<file path="src/rtl/flag_branch_resolver.sv">
// Branch resolver on the consumer side of the {Z,V,N} flag register.
// It holds decoded branches until every in-flight flag write has landed, then reports taken/not-taken.
module flag_branch_resolver #(
   parameter int MAX_PEND = 3,
   parameter int CNT_W    = 2
) (
   input  logic             clk,
   input  logic             rst_n,
   input  logic             flag_issue,
   input  logic             flag_wen,
   input  logic [2:0]       flag_d,
   input  logic             flush,
   input  logic             br_valid,
   input  logic [2:0]       br_cond,
   output logic             br_ready,
   output logic             br_done,
   output logic             br_taken,
   output logic [2:0]       flags_q,
   output logic [CNT_W-1:0] pend_q,
   output logic             err_ovf
);

   localparam logic [1:0] ST_IDLE = 2'd0;
   localparam logic [1:0] ST_WAIT = 2'd1;
   localparam logic [1:0] ST_RESP = 2'd2;

   localparam logic [CNT_W-1:0] PEND_MAX  = CNT_W'(MAX_PEND);
   localparam logic [CNT_W-1:0] PEND_ZERO = CNT_W'(0);
   localparam logic [CNT_W-1:0] PEND_ONE  = CNT_W'(1);

   // Flag layout is {Z,V,N}.
   function automatic logic eval_cond(input logic [2:0] cond, input logic [2:0] fl);
      logic z;
      logic v;
      logic n;
      logic res;
      z = fl[2];
      v = fl[1];
      n = fl[0];
      case (cond)
         3'd0:    res = ~z;
         3'd1:    res = z;
         3'd2:    res = ~z & ~n;
         3'd3:    res = n;
         3'd4:    res = z | ~n;
         3'd5:    res = z | n;
         3'd6:    res = v;
         3'd7:    res = 1'b1;
         default: res = 1'b0;
      endcase
      return res;
   endfunction

   logic [1:0]       state;
   logic [1:0]       state_next;
   logic [2:0]       cond_q;
   logic [2:0]       cond_next;
   logic [2:0]       flags_next;
   logic [CNT_W-1:0] pend_next;
   logic             ovf_set;
   logic             handshake;
   logic             done_q;
   logic             taken_q;

   assign br_ready  = (state == ST_IDLE);
   assign br_done   = done_q;
   assign br_taken  = taken_q;
   assign handshake = br_valid & br_ready & ~flush;

   // Pending counter: saturates at both ends, overflow flagged when an issue is dropped.
   always_comb begin
      pend_next = pend_q;
      ovf_set   = 1'b0;
      if (flag_issue && !flag_wen) begin
         if (pend_q == PEND_MAX) begin
            ovf_set = 1'b1;
         end else begin
            pend_next = pend_q + PEND_ONE;
         end
      end else if (flag_wen && !flag_issue) begin
         if (pend_q == PEND_ZERO) begin
            pend_next = pend_q;
         end else begin
            pend_next = pend_q - PEND_ONE;
         end
      end else begin
         pend_next = pend_q;
      end
   end

   // Next state and held condition; flush only abandons a branch that is still waiting.
   always_comb begin
      state_next = state;
      cond_next  = cond_q;
      flags_next = flag_wen ? flag_d : flags_q;
      case (state)
         ST_IDLE: begin
            if (handshake) begin
               cond_next  = br_cond;
               state_next = (pend_next == PEND_ZERO) ? ST_RESP : ST_WAIT;
            end else begin
               state_next = ST_IDLE;
            end
         end
         ST_WAIT: begin
            if (flush) begin
               state_next = ST_IDLE;
            end else if (pend_next == PEND_ZERO) begin
               state_next = ST_RESP;
            end else begin
               state_next = ST_WAIT;
            end
         end
         ST_RESP: state_next = ST_IDLE;
         default: state_next = ST_IDLE;
      endcase
   end

   // State, flags and result registers; the result uses the flags committed at the RESP entry edge.
   always_ff @(posedge clk or negedge rst_n) begin
      if (!rst_n) begin
         state   <= ST_IDLE;
         cond_q  <= 3'd0;
         flags_q <= 3'd0;
         pend_q  <= PEND_ZERO;
         err_ovf <= 1'b0;
         done_q  <= 1'b0;
         taken_q <= 1'b0;
      end else begin
         state   <= state_next;
         cond_q  <= cond_next;
         flags_q <= flags_next;
         pend_q  <= pend_next;
         err_ovf <= err_ovf | ovf_set;
         done_q  <= (state_next == ST_RESP);
         taken_q <= (state_next == ST_RESP) & eval_cond(cond_next, flags_next);
      end
   end

endmodule

</file>
<file path="config.mk">
export PLATFORM = asap7
export DESIGN_NAME = flag_branch_resolver
export DESIGN_NICKNAME = d
export VERILOG_FILES = /design/src/rtl/flag_branch_resolver.sv
export SDC_FILE = /design/constraint.sdc
export NUM_CORES = 1
export LEC_CHECK = 0
export ABC_CLOCK_PERIOD_IN_PS = 278
export BUFFER_PORTS_ARGS = -buffer_cell BUFx2_ASAP7_75t_R
export CAP_MARGIN = 25
export CORE_MARGIN = 2.5
export CORE_UTILIZATION = 50
export CORNER = TC
export CTS_BUF_LIST = BUFx8_ASAP7_75t_R
export CTS_CLUSTER_SIZE = 40
export DETAILED_ROUTE_END_ITERATION = 6
export PLACE_DENSITY = 0.76
export SLEW_MARGIN = 0
export SYNTH_ARGS = -nofsm -noshare
export SYNTH_HDL_FRONTEND = slang
export SYNTH_SLANG_ARGS = --single-unit
</file>
<file path="constraint.sdc">
# times in ps, capacitances in fF
create_clock -name clk -period 278 [get_ports clk]
set_input_delay 27.8 -clock clk [delete_from_list [all_inputs] [get_ports clk]]
set_output_delay 27.8 -clock clk [all_outputs]
set_load 5 [all_outputs]
</file>
# Yosys cells after proc, flatten, opt, wreduce, memory -nomap -nowiden
# Cells that the tools add are included.
# totals
out_inout_bits,9
inputBits,12
regBits,13
word_cells,51
# classes
mux,14
bitwise_logic,10
n_addsub,2
n_eq_ne,10
n_reduce_logical,8
# ops
op,count
two-way mux 2 bit,7
"equality test 3 bit, second input constant",4
two-way mux 3 bit,3
case mux 1 bit (8 select lines),1
"equality test 3 x 2 -> 1 bit, second input constant",2
logical NOT 2 bit,3
bitwise AND 1 bit,4
"equality test 2 bit, second input constant",2
case mux 2 bit (2 select lines),1
"equality test 3 x 1 -> 1 bit, second input constant",1
logical NOT 3 bit,1
inverter 1 bit,3
bitwise OR 1 bit,3
"adder 2 x 1 -> 2 bit, second input constant",1
"equality test 2 x 1 -> 1 bit, second input constant",1
logical AND 1 bit,2
logical NOT 1 bit,2
two-way mux 1 bit,2
"subtractor 2 x 1 -> 2 bit, second input constant",1

# Depth between registers and ports, before layout
# Gate-level depths: netlist of the first run.
# depth
depth_word,10
mapped_depth,6

# Worst setup path before layout of the first run
# No wires, ideal clock.
# synth_timing
path_type,reg2reg
start,register state[1]
end,register taken_q (netlist: br_taken)
path_buffers,0
stages_incl_launch_ff,6
arrival_ps,254.8
path_slack_ps,14.7
t_required_ps,269.5
period_less_slack_ps,263.3
cell_sequence,DFFASRHQNx1 INVx4 OR4x1 AND4x1 OR5x1 OA211x2
# synth_between
elab_chain_cells,8
word_cells_on_any_way,19
# synth_rtl
item,line_no,rtl
"start, declared",54,logic [1:0] state;
"start signal, assigned",130,state <= state_next;
logical NOT 2 bit,"65, 96",
bitwise AND 1 bit (2 in series),68,assign handshake = br_valid & br_ready & ~flush;
two-way mux 3 bit,98,if (handshake) begin
two-way mux 3 bit,96,case (state)
equality test 3 bit (tied with other cells),40,case (cond)
case mux 1 bit (8 select lines),40,
bitwise AND 1 bit *,136,"taken_q <= (state_next == ST_RESP) & eval_cond(cond_next, flags_next);"
"end signal, assigned",136,
"end, declared",63,logic taken_q;
# Mark *: on every way between the ends. The rest lies on a longest branch, timed or not.

# Worst setup path after layout of the first run
# layout_timing
start,register state[0]
end,register taken_q (netlist: br_taken)
# The elaborated chain is that of the path after synthesis.

==> flow_summary.json, run 1 <==
{
  "fin_nets": 132,
  "ys_ff_latch": 12,
  "min_period_over_period_pct": 89.8,
  "vias": 829,
  "cts.sinks": 12,
  "n_antenna_cell": 0,
  "start_util_pct": 55.5,
  "wl_m3_um": 90,
  "crit_type": "reg2reg",
  "syn_area_per_cell_um2": 0.132,
  "yosysSeqAreaShare_pct": 40.9,
  "synth_cell_type_count": 26,
  "cts_inserted_buffers": 3,
  "postSynthCellCount": 84,
  "die-area_um2": 94.4,
  "reg2reg_from": "state[0]$_DFF_PN0_",
  "cp.depth": 5,
  "slew_headroom_pct": 78.3,
  "fillCellCount": 125,
  "rsz0062_at_grt": "false",
  "fp-row-count": 16,
  "cts_resized": 0,
  "die_w_um": 9.72,
  "wl_um": 225,
  "synth_area_um2": 11.1,
  "ctsRootBufferMaster": "BUFx8",
  "clk_pin_slew_ps": 11,
  "hold_slack_ps": 4.16,
  "crit_fanout": 4,
  "crit_family": "simple AND/OR/NAND/NOR gates",
  "grt_usage_pct": 2.98,
  "crit_chain": "NAND2x2 -> OR4x1 -> AND4x1 -> OR5x1 -> OA211x2",
  "synthTopCellsByArea": "DFFASRHQNx1 41%, AND2x2 7.9%, NAND2x1 7.1%",
  "insertion_delay_ps": 42,
  "finalMaxSlewViolations": 0,
  "cp_data_arrival_time_ps": 286,
  "r2r_cells": 5,
  "io_pins": 21,
  "synth_top_area_cell": "DFFASRHQNx1",
  "wl_m4_um": 29,
  "grt_pass1_vias": 753,
  "p_per_area_mw_per_mm2": 11500,
  "via_per_inst": 5.53,
  "dp_slack_ps": 29.7,
  "hold_path.class": "in2async",
  "max_freq_mhz": 4010,
  "cap_violations": 0,
  "cts_htree_levels": 1,
  "start_kind": "register",
  "drc": 0,
  "post_drt_wl_per_cell_um": 1.50,
  "highest_layer": "M5",
  "overflow": 0,
  "tightestPinTransition_ps": 69.4,
  "port_buffers": 20,
  "p_leak_nw": 9.74,
  "clock_skew_ps": 0.964,
  "dr.pass1.iters": 2,
  "grt_pass1_wl_um": 365,
  "clockBufferDepth": 2,
  "wl_m2_um": 96,
  "grt_max_degree": 13,
  "cts_tree": "done",
  "synth_top_cell_area_share_pct": 40.9,
  "cp_num_buf_inv": 0,
  "cp-end-kind": "register",
  "place_congestion": 0.505,
  "mostFrequentLayoutCells": "21 x BUFx2, 14 x INVx1, 12 x DFFASRHQNx1, 12 x TIEHIx1, 10 x AND2x2",
  "reg2reg_to": "br_taken$_DFF_PN0_",
  "cp.required_ps": 315,
  "slowest_stage": "DFFASRHQNx1",
  "worst_path_largest_cell_delay_ps": 72,
  "timing.setup.tns_ps": 0,
  "hold_viol_final": 0,
  "hpwlAfterDp_um": 193,
  "area_delta_synth_final_pct": 30.3,
  "core_um2": 20.1,
  "die_h_um": 9.72,
  "final_common_cell": "BUFx2",
  "peakVddDrop_uv": 4300,
  "reg2reg_slack_ps": 28,
  "layout-drive-gt1-share_pct": 43.2,
  "finalCriticalPeriod_ps": 250,
  "layout_setup_ws_ps": 28.5,
  "ys_warn_count": 1,
  "finalPower_mw": 0.167,
  "ant_nets": 0,
  "drt-initial-drc-count": 22,
  "status": "complete, no violations",
  "setup_viol": 0
}
report_power, final:
group	internal (mW)	switching, mW	leakage [nW]
clock network	0.0365	0.0162	0.716
registers	0.0510	0.00620	2.16
logic	0.0263	0.0309	6.87
total	0.114	0.0533	9.74
state kept, by name, summed over array words and instances (netlist names):
| register | flops |
|---|---|
| pend_q | 2 |
| state | 2 |
| cond_q | 3 |
| br_taken | 1 |
| err_ovf | 1 |
| flags_q | 3 |
metrics by stage:
| step | instances | util (%) | area (um2) |
|---|---|---|---|
| final | 150 | 72.2 | 14.5 |
| after global routing | 150 | 72.2 | 14.5 |
| after CTS | 150 | 72.2 | 14.5 |
| after detailed placement | 146 | 69.3 | 13.9 |
| after global placement | 146 | 69.3 | 13.9 |
| after floorplan | 95 | - | 11.6 |
metal layers:
layer | up-vias | track usage (%)
M1 | 337 | -
M2 | 432 | 6.65
M3 | 50 | 4.92
M4 | 10 | 2.04
M5 | 0 | 1.09
M6 | 0 | 0
M7 | - | 0
Yosys cell counts (all sizes together):
cell,number
INV,18
DFFASRHQN,12
AND2,10
NAND2,10
AND4,5
AO21,4
OR3,4
OA211,3
AND3,2
AO221,2
AO31,2
BUF,2
OAI21,2
OR4,2
AO22,1
AOI221,1
NOR2,1
OR2,1
OR5,1
TIEHI,1
kinds of logic (layout without fill, tap and decap cells):
kind of cell / count (synthesis) / count (layout) / share of synthesized area (%)
compound gates: 15 / 15 / 18.2
buf+inv: 20 / 43 / 9.83
flops: 12 / 12 / 40.9
other cells: 1 / 12 / 0.393
simple gates: 36 / 36 / 30.7
cell type report:
cell class	instances	area [um2]	area share [%]
well taps	32	0.933	6.44
tie cells	12	0.525	3.62
clock buffers	3	0.525	3.62
flip-flops and latches	12	4.55	31.4
multi-input cells	51	5.44	37.5
inverters	18	0.904	6.24
repair buffers	22	1.62	11.2
worst reg2reg max path, stage by stage, from the launching register on:
cell         delay, ps
DFFASRHQNx1         72
NAND2x2             16
OR4x1               50
AND4x1              24
OR5x1               44
OA211x2             38
worst max-delay path by stage:
stage | from | to | slack [ps]
floorplan | state[1]$_DFF_PN0_ | br_taken$_DFF_PN0_ | 15
CTS | state[0]$_DFF_PN0_ | br_taken$_DFF_PN0_ | 28
detailed placement | state[0]$_DFF_PN0_ | br_taken$_DFF_PN0_ | 30
global placement | state[0]$_DFF_PN0_ | br_taken$_DFF_PN0_ | 33
finish | state[0]$_DFF_PN0_ | br_taken$_DFF_PN0_ | 28
global route | state[0]$_DFF_PN0_ | br_taken$_DFF_PN0_ | 24
timing repair:
action | CTS | global route
hold endpoints to repair | 12 | 0
setup buffers | 0 | 0
hold buffers | 1 | 0
Power figures use the tool's default switching activity.
==> run 2, diff against run 1 <==
--- a/config.mk
+++ b/config.mk
@@ -8,13 +8,14 @@
 export ABC_CLOCK_PERIOD_IN_PS = 278
 export BUFFER_PORTS_ARGS = -buffer_cell BUFx2_ASAP7_75t_R
 export CAP_MARGIN = 25
+export CORE_ASPECT_RATIO = 2
 export CORE_MARGIN = 2.5
-export CORE_UTILIZATION = 50
+export CORE_UTILIZATION = 27
 export CORNER = TC
 export CTS_BUF_LIST = BUFx8_ASAP7_75t_R
 export CTS_CLUSTER_SIZE = 40
 export DETAILED_ROUTE_END_ITERATION = 6
-export PLACE_DENSITY = 0.76
+export PLACE_DENSITY = 0.46
 export SLEW_MARGIN = 0
 export SYNTH_ARGS = -nofsm -noshare
 export SYNTH_HDL_FRONTEND = slang
==> run 2 against run 1 <==
  * Cell area rose by 6.4%
  * Die area rose by 42%
  * Sequential power barely moved
  * Via count fell by 0.60%
  * Maximum frequency rose by 0.76%
  * Clock skew rose by 0.41 ps
  * Global-route usage fell by 0.42 points
  * Hold slack got worse by 2.0 ps
  * Largest cell class unchanged
  * Highest routed layer unchanged
==> flow_summary.json, run 2 (synthesized netlist as in run 1, its figures left out) <==
{
  "p_leak_nw": 9.74,
  "crit_type": "reg2reg",
  "vias": 824,
  "drt-initial-drc-count": 9,
  "slew_headroom_pct": 78.4,
  "clockBufferDepth": 2,
  "r2r_cells": 5,
  "die_h_um": 14.1,
  "crit_family": "simple AND/OR/NAND/NOR gates",
  "start_kind": "register",
  "p_per_area_mw_per_mm2": 11000,
  "core_um2": 38.7,
  "cp_num_buf_inv": 0,
  "tightestPinTransition_ps": 69.0,
  "final_cells": 182,
  "register_area_um2": 4.55,
  "port_buffers": 20,
  "fp-row-count": 32,
  "slowest_stage": "DFFASRHQNx1",
  "peakVddDrop_uv": 2630,
  "fillCellCount": 228,
  "grt_max_degree": 13,
  "dr.pass1.iters": 2,
  "finalCriticalPeriod_ps": 248,
  "hold_viol_final": 0,
  "cp.depth": 5,
  "crit_fanout": 4,
  "grt_usage_pct": 2.56,
  "timing.setup.tns_ps": 0,
  "cp.required_ps": 316,
  "layout-drive-gt1-share_pct": 43.2,
  "via_per_inst": 4.53,
  "hpwlAfterDp_um": 233,
  "status": "complete, no violations",
  "cts.sinks": 12,
  "clock_skew_ps": 1.37,
  "die-area_um2": 134,
  "die_w_um": 9.54,
  "place_congestion": 0.489,
  "cp-end-kind": "register",
  "max_freq_mhz": 4040,
  "hold_path.class": "in2async",
  "io_pins": 21,
  "mostFrequentLayoutCells": "21 x BUFx2, 14 x INVx1, 12 x DFFASRHQNx1, 12 x TIEHIx1, 10 x AND2x2",
  "cts_htree_levels": 1,
  "cap_violations": 0,
  "dpl.cell_count": 178,
  "finalMaxSlewViolations": 0,
  "rsz0062_at_grt": "false",
  "drc": 0,
  "cts_inserted_buffers": 3,
  "start_util_pct": 28.7,
  "worst_path_largest_cell_delay_ps": 72,
  "multi_input_area_um2": 5.44,
  "wl_um": 264,
  "overflow": 0,
  "area_delta_synth_final_pct": 38.7,
  "cts_tree": "done",
  "final_common_cell": "BUFx2",
  "ctsRootBufferMaster": "BUFx8",
  "grt_pass1_wl_um": 422,
  "n_antenna_cell": 0,
  "fin_nets": 132,
  "clk_pin_slew_ps": 12,
  "cp_data_arrival_time_ps": 285,
  "insertion_delay_ps": 43,
  "reg.largest.list": "cond_q x3, flags_q x3",
  "ant_nets": 0,
  "crit_chain": "NAND2x2 -> OR4x1 -> AND4x1 -> OR5x1 -> OA211x2",
  "setup_viol": 0,
  "grt_pass1_vias": 891,
  "post_drt_wl_per_cell_um": 1.45,
  "cts_resized": 0,
  "min_period_over_period_pct": 89.1
}
run 2: power breakdown:
| group | leakage, nW | switching, mW | internal (mW) |
|---|---|---|---|
| clock network | 0.716 | 0.0177 | 0.0365 |
| logic | 6.87 | 0.0316 | 0.0264 |
| registers | 2.16 | 0.00631 | 0.0509 |
| total | 9.74 | 0.0556 | 0.114 |
run 2: layout make-up:
| cell class | instances | share of cell area, % |
|---|---|---|
| well taps | 64 | 12.1 |
| inverters | 18 | 5.86 |
| flip-flops and latches | 12 | 29.5 |
| multi-input cells | 51 | 35.3 |
| repair buffers | 22 | 10.5 |
| clock buffers | 3 | 3.40 |
| tie cells | 12 | 3.40 |
run 2: worst paths after layout:
check / from / end / slack (ps)
max: state[0]$_DFF_PN0_ / br_taken$_DFF_PN0_ / 30
min: rst_n / flags_q[2]$_DFF_PN0_ / 2
max reg2reg: state[0]$_DFF_PN0_ / br_taken$_DFF_PN0_ / 30
min reg2reg: err_ovf$_DFF_PN0_ / err_ovf$_DFF_PN0_ / 57
max in group asynchronous: rst_n / state[1]$_DFF_PN0_ / 261
min in group clk: flag_issue / pend_q[1]$_DFF_PN0_ / 19
run 2: worst register-to-register path, stage delays in order, from the launching register on:
cell and delay [ps]:
DFFASRHQNx1 72, NAND2x2 15, OR4x1 50, AND4x1 23, OR5x1 45, OA211x2 38
run 2: per-layer routing:
metal	global-route usage, %	wire, um
M7	0	0
M6	0	0
M5	1.02	12
M4	1.57	29
M3	5.79	143
M2	3.99	79
run 2: what timing repair did:
item                                   in CTS  in global routing
endpoints found under the hold margin      12                  0
setup endpoints to repair                   0                  0
setup buffers                               0                  0
hold buffers                                1                  0
run 2: stage by stage:
| step | setup WS [ps] | util (%) | hold slack, ps | area, um2 | total power [mW] |
|---|---|---|---|---|---|
| 6_report | 30.4 | 39.8 | 2.14 | 15.4 | 0.169 |
| 5_1_grt | 23.9 | 39.8 | 3.63 | 15.4 | 0.176 |
| 4_1_cts | 30.6 | 39.8 | 3.79 | 15.4 | 0.171 |
| 3_5_place_dp | 30.7 | 38.3 | 34.4 | 14.8 | 0.117 |
| 3_3_place_gp | 32.7 | 38.3 | 34.6 | 14.8 | 0.116 |
| 2_1_floorplan | 14.7 | - | 6.64 | 11.6 | 0.104 |
==> run 3, diff against run 2 <==
--- a/config.mk
+++ b/config.mk
@@ -8,14 +8,15 @@
 export ABC_CLOCK_PERIOD_IN_PS = 278
 export BUFFER_PORTS_ARGS = -buffer_cell BUFx2_ASAP7_75t_R
 export CAP_MARGIN = 25
-export CORE_ASPECT_RATIO = 2
+export CELL_PAD_IN_SITES_DETAIL_PLACEMENT = 0
+export CELL_PAD_IN_SITES_GLOBAL_PLACEMENT = 1
 export CORE_MARGIN = 2.5
-export CORE_UTILIZATION = 27
+export CORE_UTILIZATION = 43
 export CORNER = TC
 export CTS_BUF_LIST = BUFx8_ASAP7_75t_R
 export CTS_CLUSTER_SIZE = 40
 export DETAILED_ROUTE_END_ITERATION = 6
-export PLACE_DENSITY = 0.46
+export PLACE_DENSITY = 0.81
 export SLEW_MARGIN = 0
 export SYNTH_ARGS = -nofsm -noshare
 export SYNTH_HDL_FRONTEND = slang
==> run 3 against run 2 <==
  * Combinational power down 1%
  * Register-to-register slack hardly changed
  * Clock-buffer cell count unchanged
  * Die area is 24% lower
  * Wire length shrank 17%
  * Critical path depth did not move
  * Critical path type unchanged
==> flow_summary.json, run 3 (synthesized netlist as in run 1, its figures left out) <==
{
  "p_leak_nw": 9.74,
  "cts.sinks": 12,
  "via_per_inst": 5.14,
  "cp_data_arrival_time_ps": 284,
  "grt_usage_pct": 2.83,
  "tightestPinTransition_ps": 68.2,
  "setup_viol": 0,
  "clkPwrFrac_pct": 31.6,
  "core_um2": 24.4,
  "min_period_over_period_pct": 88.9,
  "rsz0062_at_grt": "false",
  "reg.largest.list": "cond_q x3, flags_q x3",
  "cap_violations": 0,
  "fin_nets": 132,
  "start_kind": "register",
  "vias": 791,
  "multi_input_area_um2": 5.44,
  "insertion_delay_ps": 42,
  "grt_pass1_vias": 790,
  "port_buffers": 20,
  "crit_fanout": 4,
  "place_congestion": 0.474,
  "slowest_stage": "DFFASRHQNx1",
  "io_pins": 21,
  "fp-row-count": 18,
  "crit_family": "simple AND/OR/NAND/NOR gates",
  "dp_slack_ps": 30.4,
  "crit_chain": "NAND2x2 -> OR4x1 -> AND4x1 -> OR5x1 -> OA211x2",
  "hold_viol_final": 0,
  "combPwrFrac_pct": 34.3,
  "p_int_mw": 0.114,
  "crit_type": "reg2reg",
  "p_sw_share_pct": 31.9,
  "hold_path.class": "in2async",
  "n_antenna_cell": 0,
  "switching_power_mw": 0.0534,
  "max_freq_mhz": 4050,
  "hpwlAfterDp_um": 196,
  "cp-end-kind": "register",
  "die_h_um": 10.1,
  "start_util_pct": 45.6,
  "post_drt_wl_per_cell_um": 1.43,
  "drt-initial-drc-count": 17,
  "cp_num_buf_inv": 0,
  "grt_max_degree": 13,
  "clock_skew_ps": 1.11,
  "seq_power_share_pct": 34.2,
  "die_w_um": 10.1,
  "peakVddDrop_uv": 3610,
  "finalPower_mw": 0.167,
  "clk_pin_slew_ps": 12,
  "hold_slack_ps": 4.86,
  "drc": 0,
  "timing.setup.tns_ps": 0,
  "finalCriticalPeriod_ps": 247,
  "cp.required_ps": 315,
  "final_common_cell": "BUFx2",
  "layout_setup_ws_ps": 30.8,
  "area_delta_synth_final_pct": 31.3,
  "status": "complete, no violations",
  "cts_inserted_buffers": 3,
  "ctsRootBufferMaster": "BUFx8",
  "final_cells": 154,
  "layout-drive-gt1-share_pct": 43.2,
  "cts_htree_levels": 1,
  "finalMaxSlewViolations": 0,
  "wl_um": 220,
  "mostFrequentLayoutCells": "21 x BUFx2, 14 x INVx1, 12 x DFFASRHQNx1, 12 x TIEHIx1, 10 x AND2x2",
  "clockBufferDepth": 2,
  "ant_nets": 0,
  "p_per_area_mw_per_mm2": 11400,
  "dr.pass1.iters": 2,
  "cts_tree": "done",
  "grt_pass1_wl_um": 365,
  "overflow": 0,
  "die-area_um2": 102,
  "fillCellCount": 143,
  "dpl.cell_count": 150,
  "cts_resized": 0,
  "slew_headroom_pct": 78.7,
  "worst_path_largest_cell_delay_ps": 72,
  "register_area_um2": 4.55
}
-- run 3: cell counts in the layout (fill, tap and decap cells not counted) --
Identical to the previous run, type by type.
-- run 3: worst register-to-register path, stage by stage (launching register included) --
cell         delay [ps]
DFFASRHQNx1          72
NAND2x2              15
OR4x1                50
AND4x1               23
OR5x1                44
OA211x2              38
-- run 3: worst paths after layout --
kind	end	cells after the start	slack [ps]	from
hold / removal	pend_q[0]$_DFF_PN0_	2	5	rst_n
setup / recovery	br_taken$_DFF_PN0_	5	31	state[0]$_DFF_PN0_
hold reg to reg	err_ovf$_DFF_PN0_	1	56	err_ovf$_DFF_PN0_
max in group asynchronous	pend_q[1]$_DFF_PN0_	2	261	rst_n
min in group clk	pend_q[1]$_DFF_PN0_	3	20	flag_issue
setup reg to reg	br_taken$_DFF_PN0_	5	31	state[0]$_DFF_PN0_
-- run 3: cell type report --
cell class | instances | share of cell area (%)
Clock buffer | 3 | 3.59
Inverter | 18 | 6.19
Multi-Input combinational cell | 51 | 37.2
Sequential cell | 12 | 31.1
Tap cell | 36 | 7.19
Tie cell | 12 | 3.59
Timing Repair Buffer | 22 | 11.1
-- run 3: per-layer routing --
layer	GRT usage [%]	vias to the layer above	wire, um
M1	-	337	-
M2	5.39	412	83
M3	5.70	31	104
M4	1.68	11	21
M5	1.05	0	10
M6	0	0	0
M7	0	-	0
-- run 3: repair_timing --
| action | CTS | global route |
|---|---|---|
| hold buffers | 1 | 0 |
| hold endpoints to repair | 12 | 0 |
| setup buffers | 0 | 0 |
-- run 3: stage by stage --
step,util (%),area (um2)
global route,59.9,14.6
global placement,57.4,14.0
floorplan,-,11.6
CTS,59.9,14.6
finish,59.9,14.6
detailed placement,57.4,14.0
-- run 3: power groups by stage --
stage	clock network [mW]	logic, mW	registers [mW]
after floorplan	0	0.0475	0.0561
after global placement	0	0.0572	0.0578
after detailed placement	0	0.0575	0.0580
after CTS	0.0534	0.0579	0.0572
after global routing	0.0550	0.0606	0.0577
final	0.0528	0.0573	0.0571
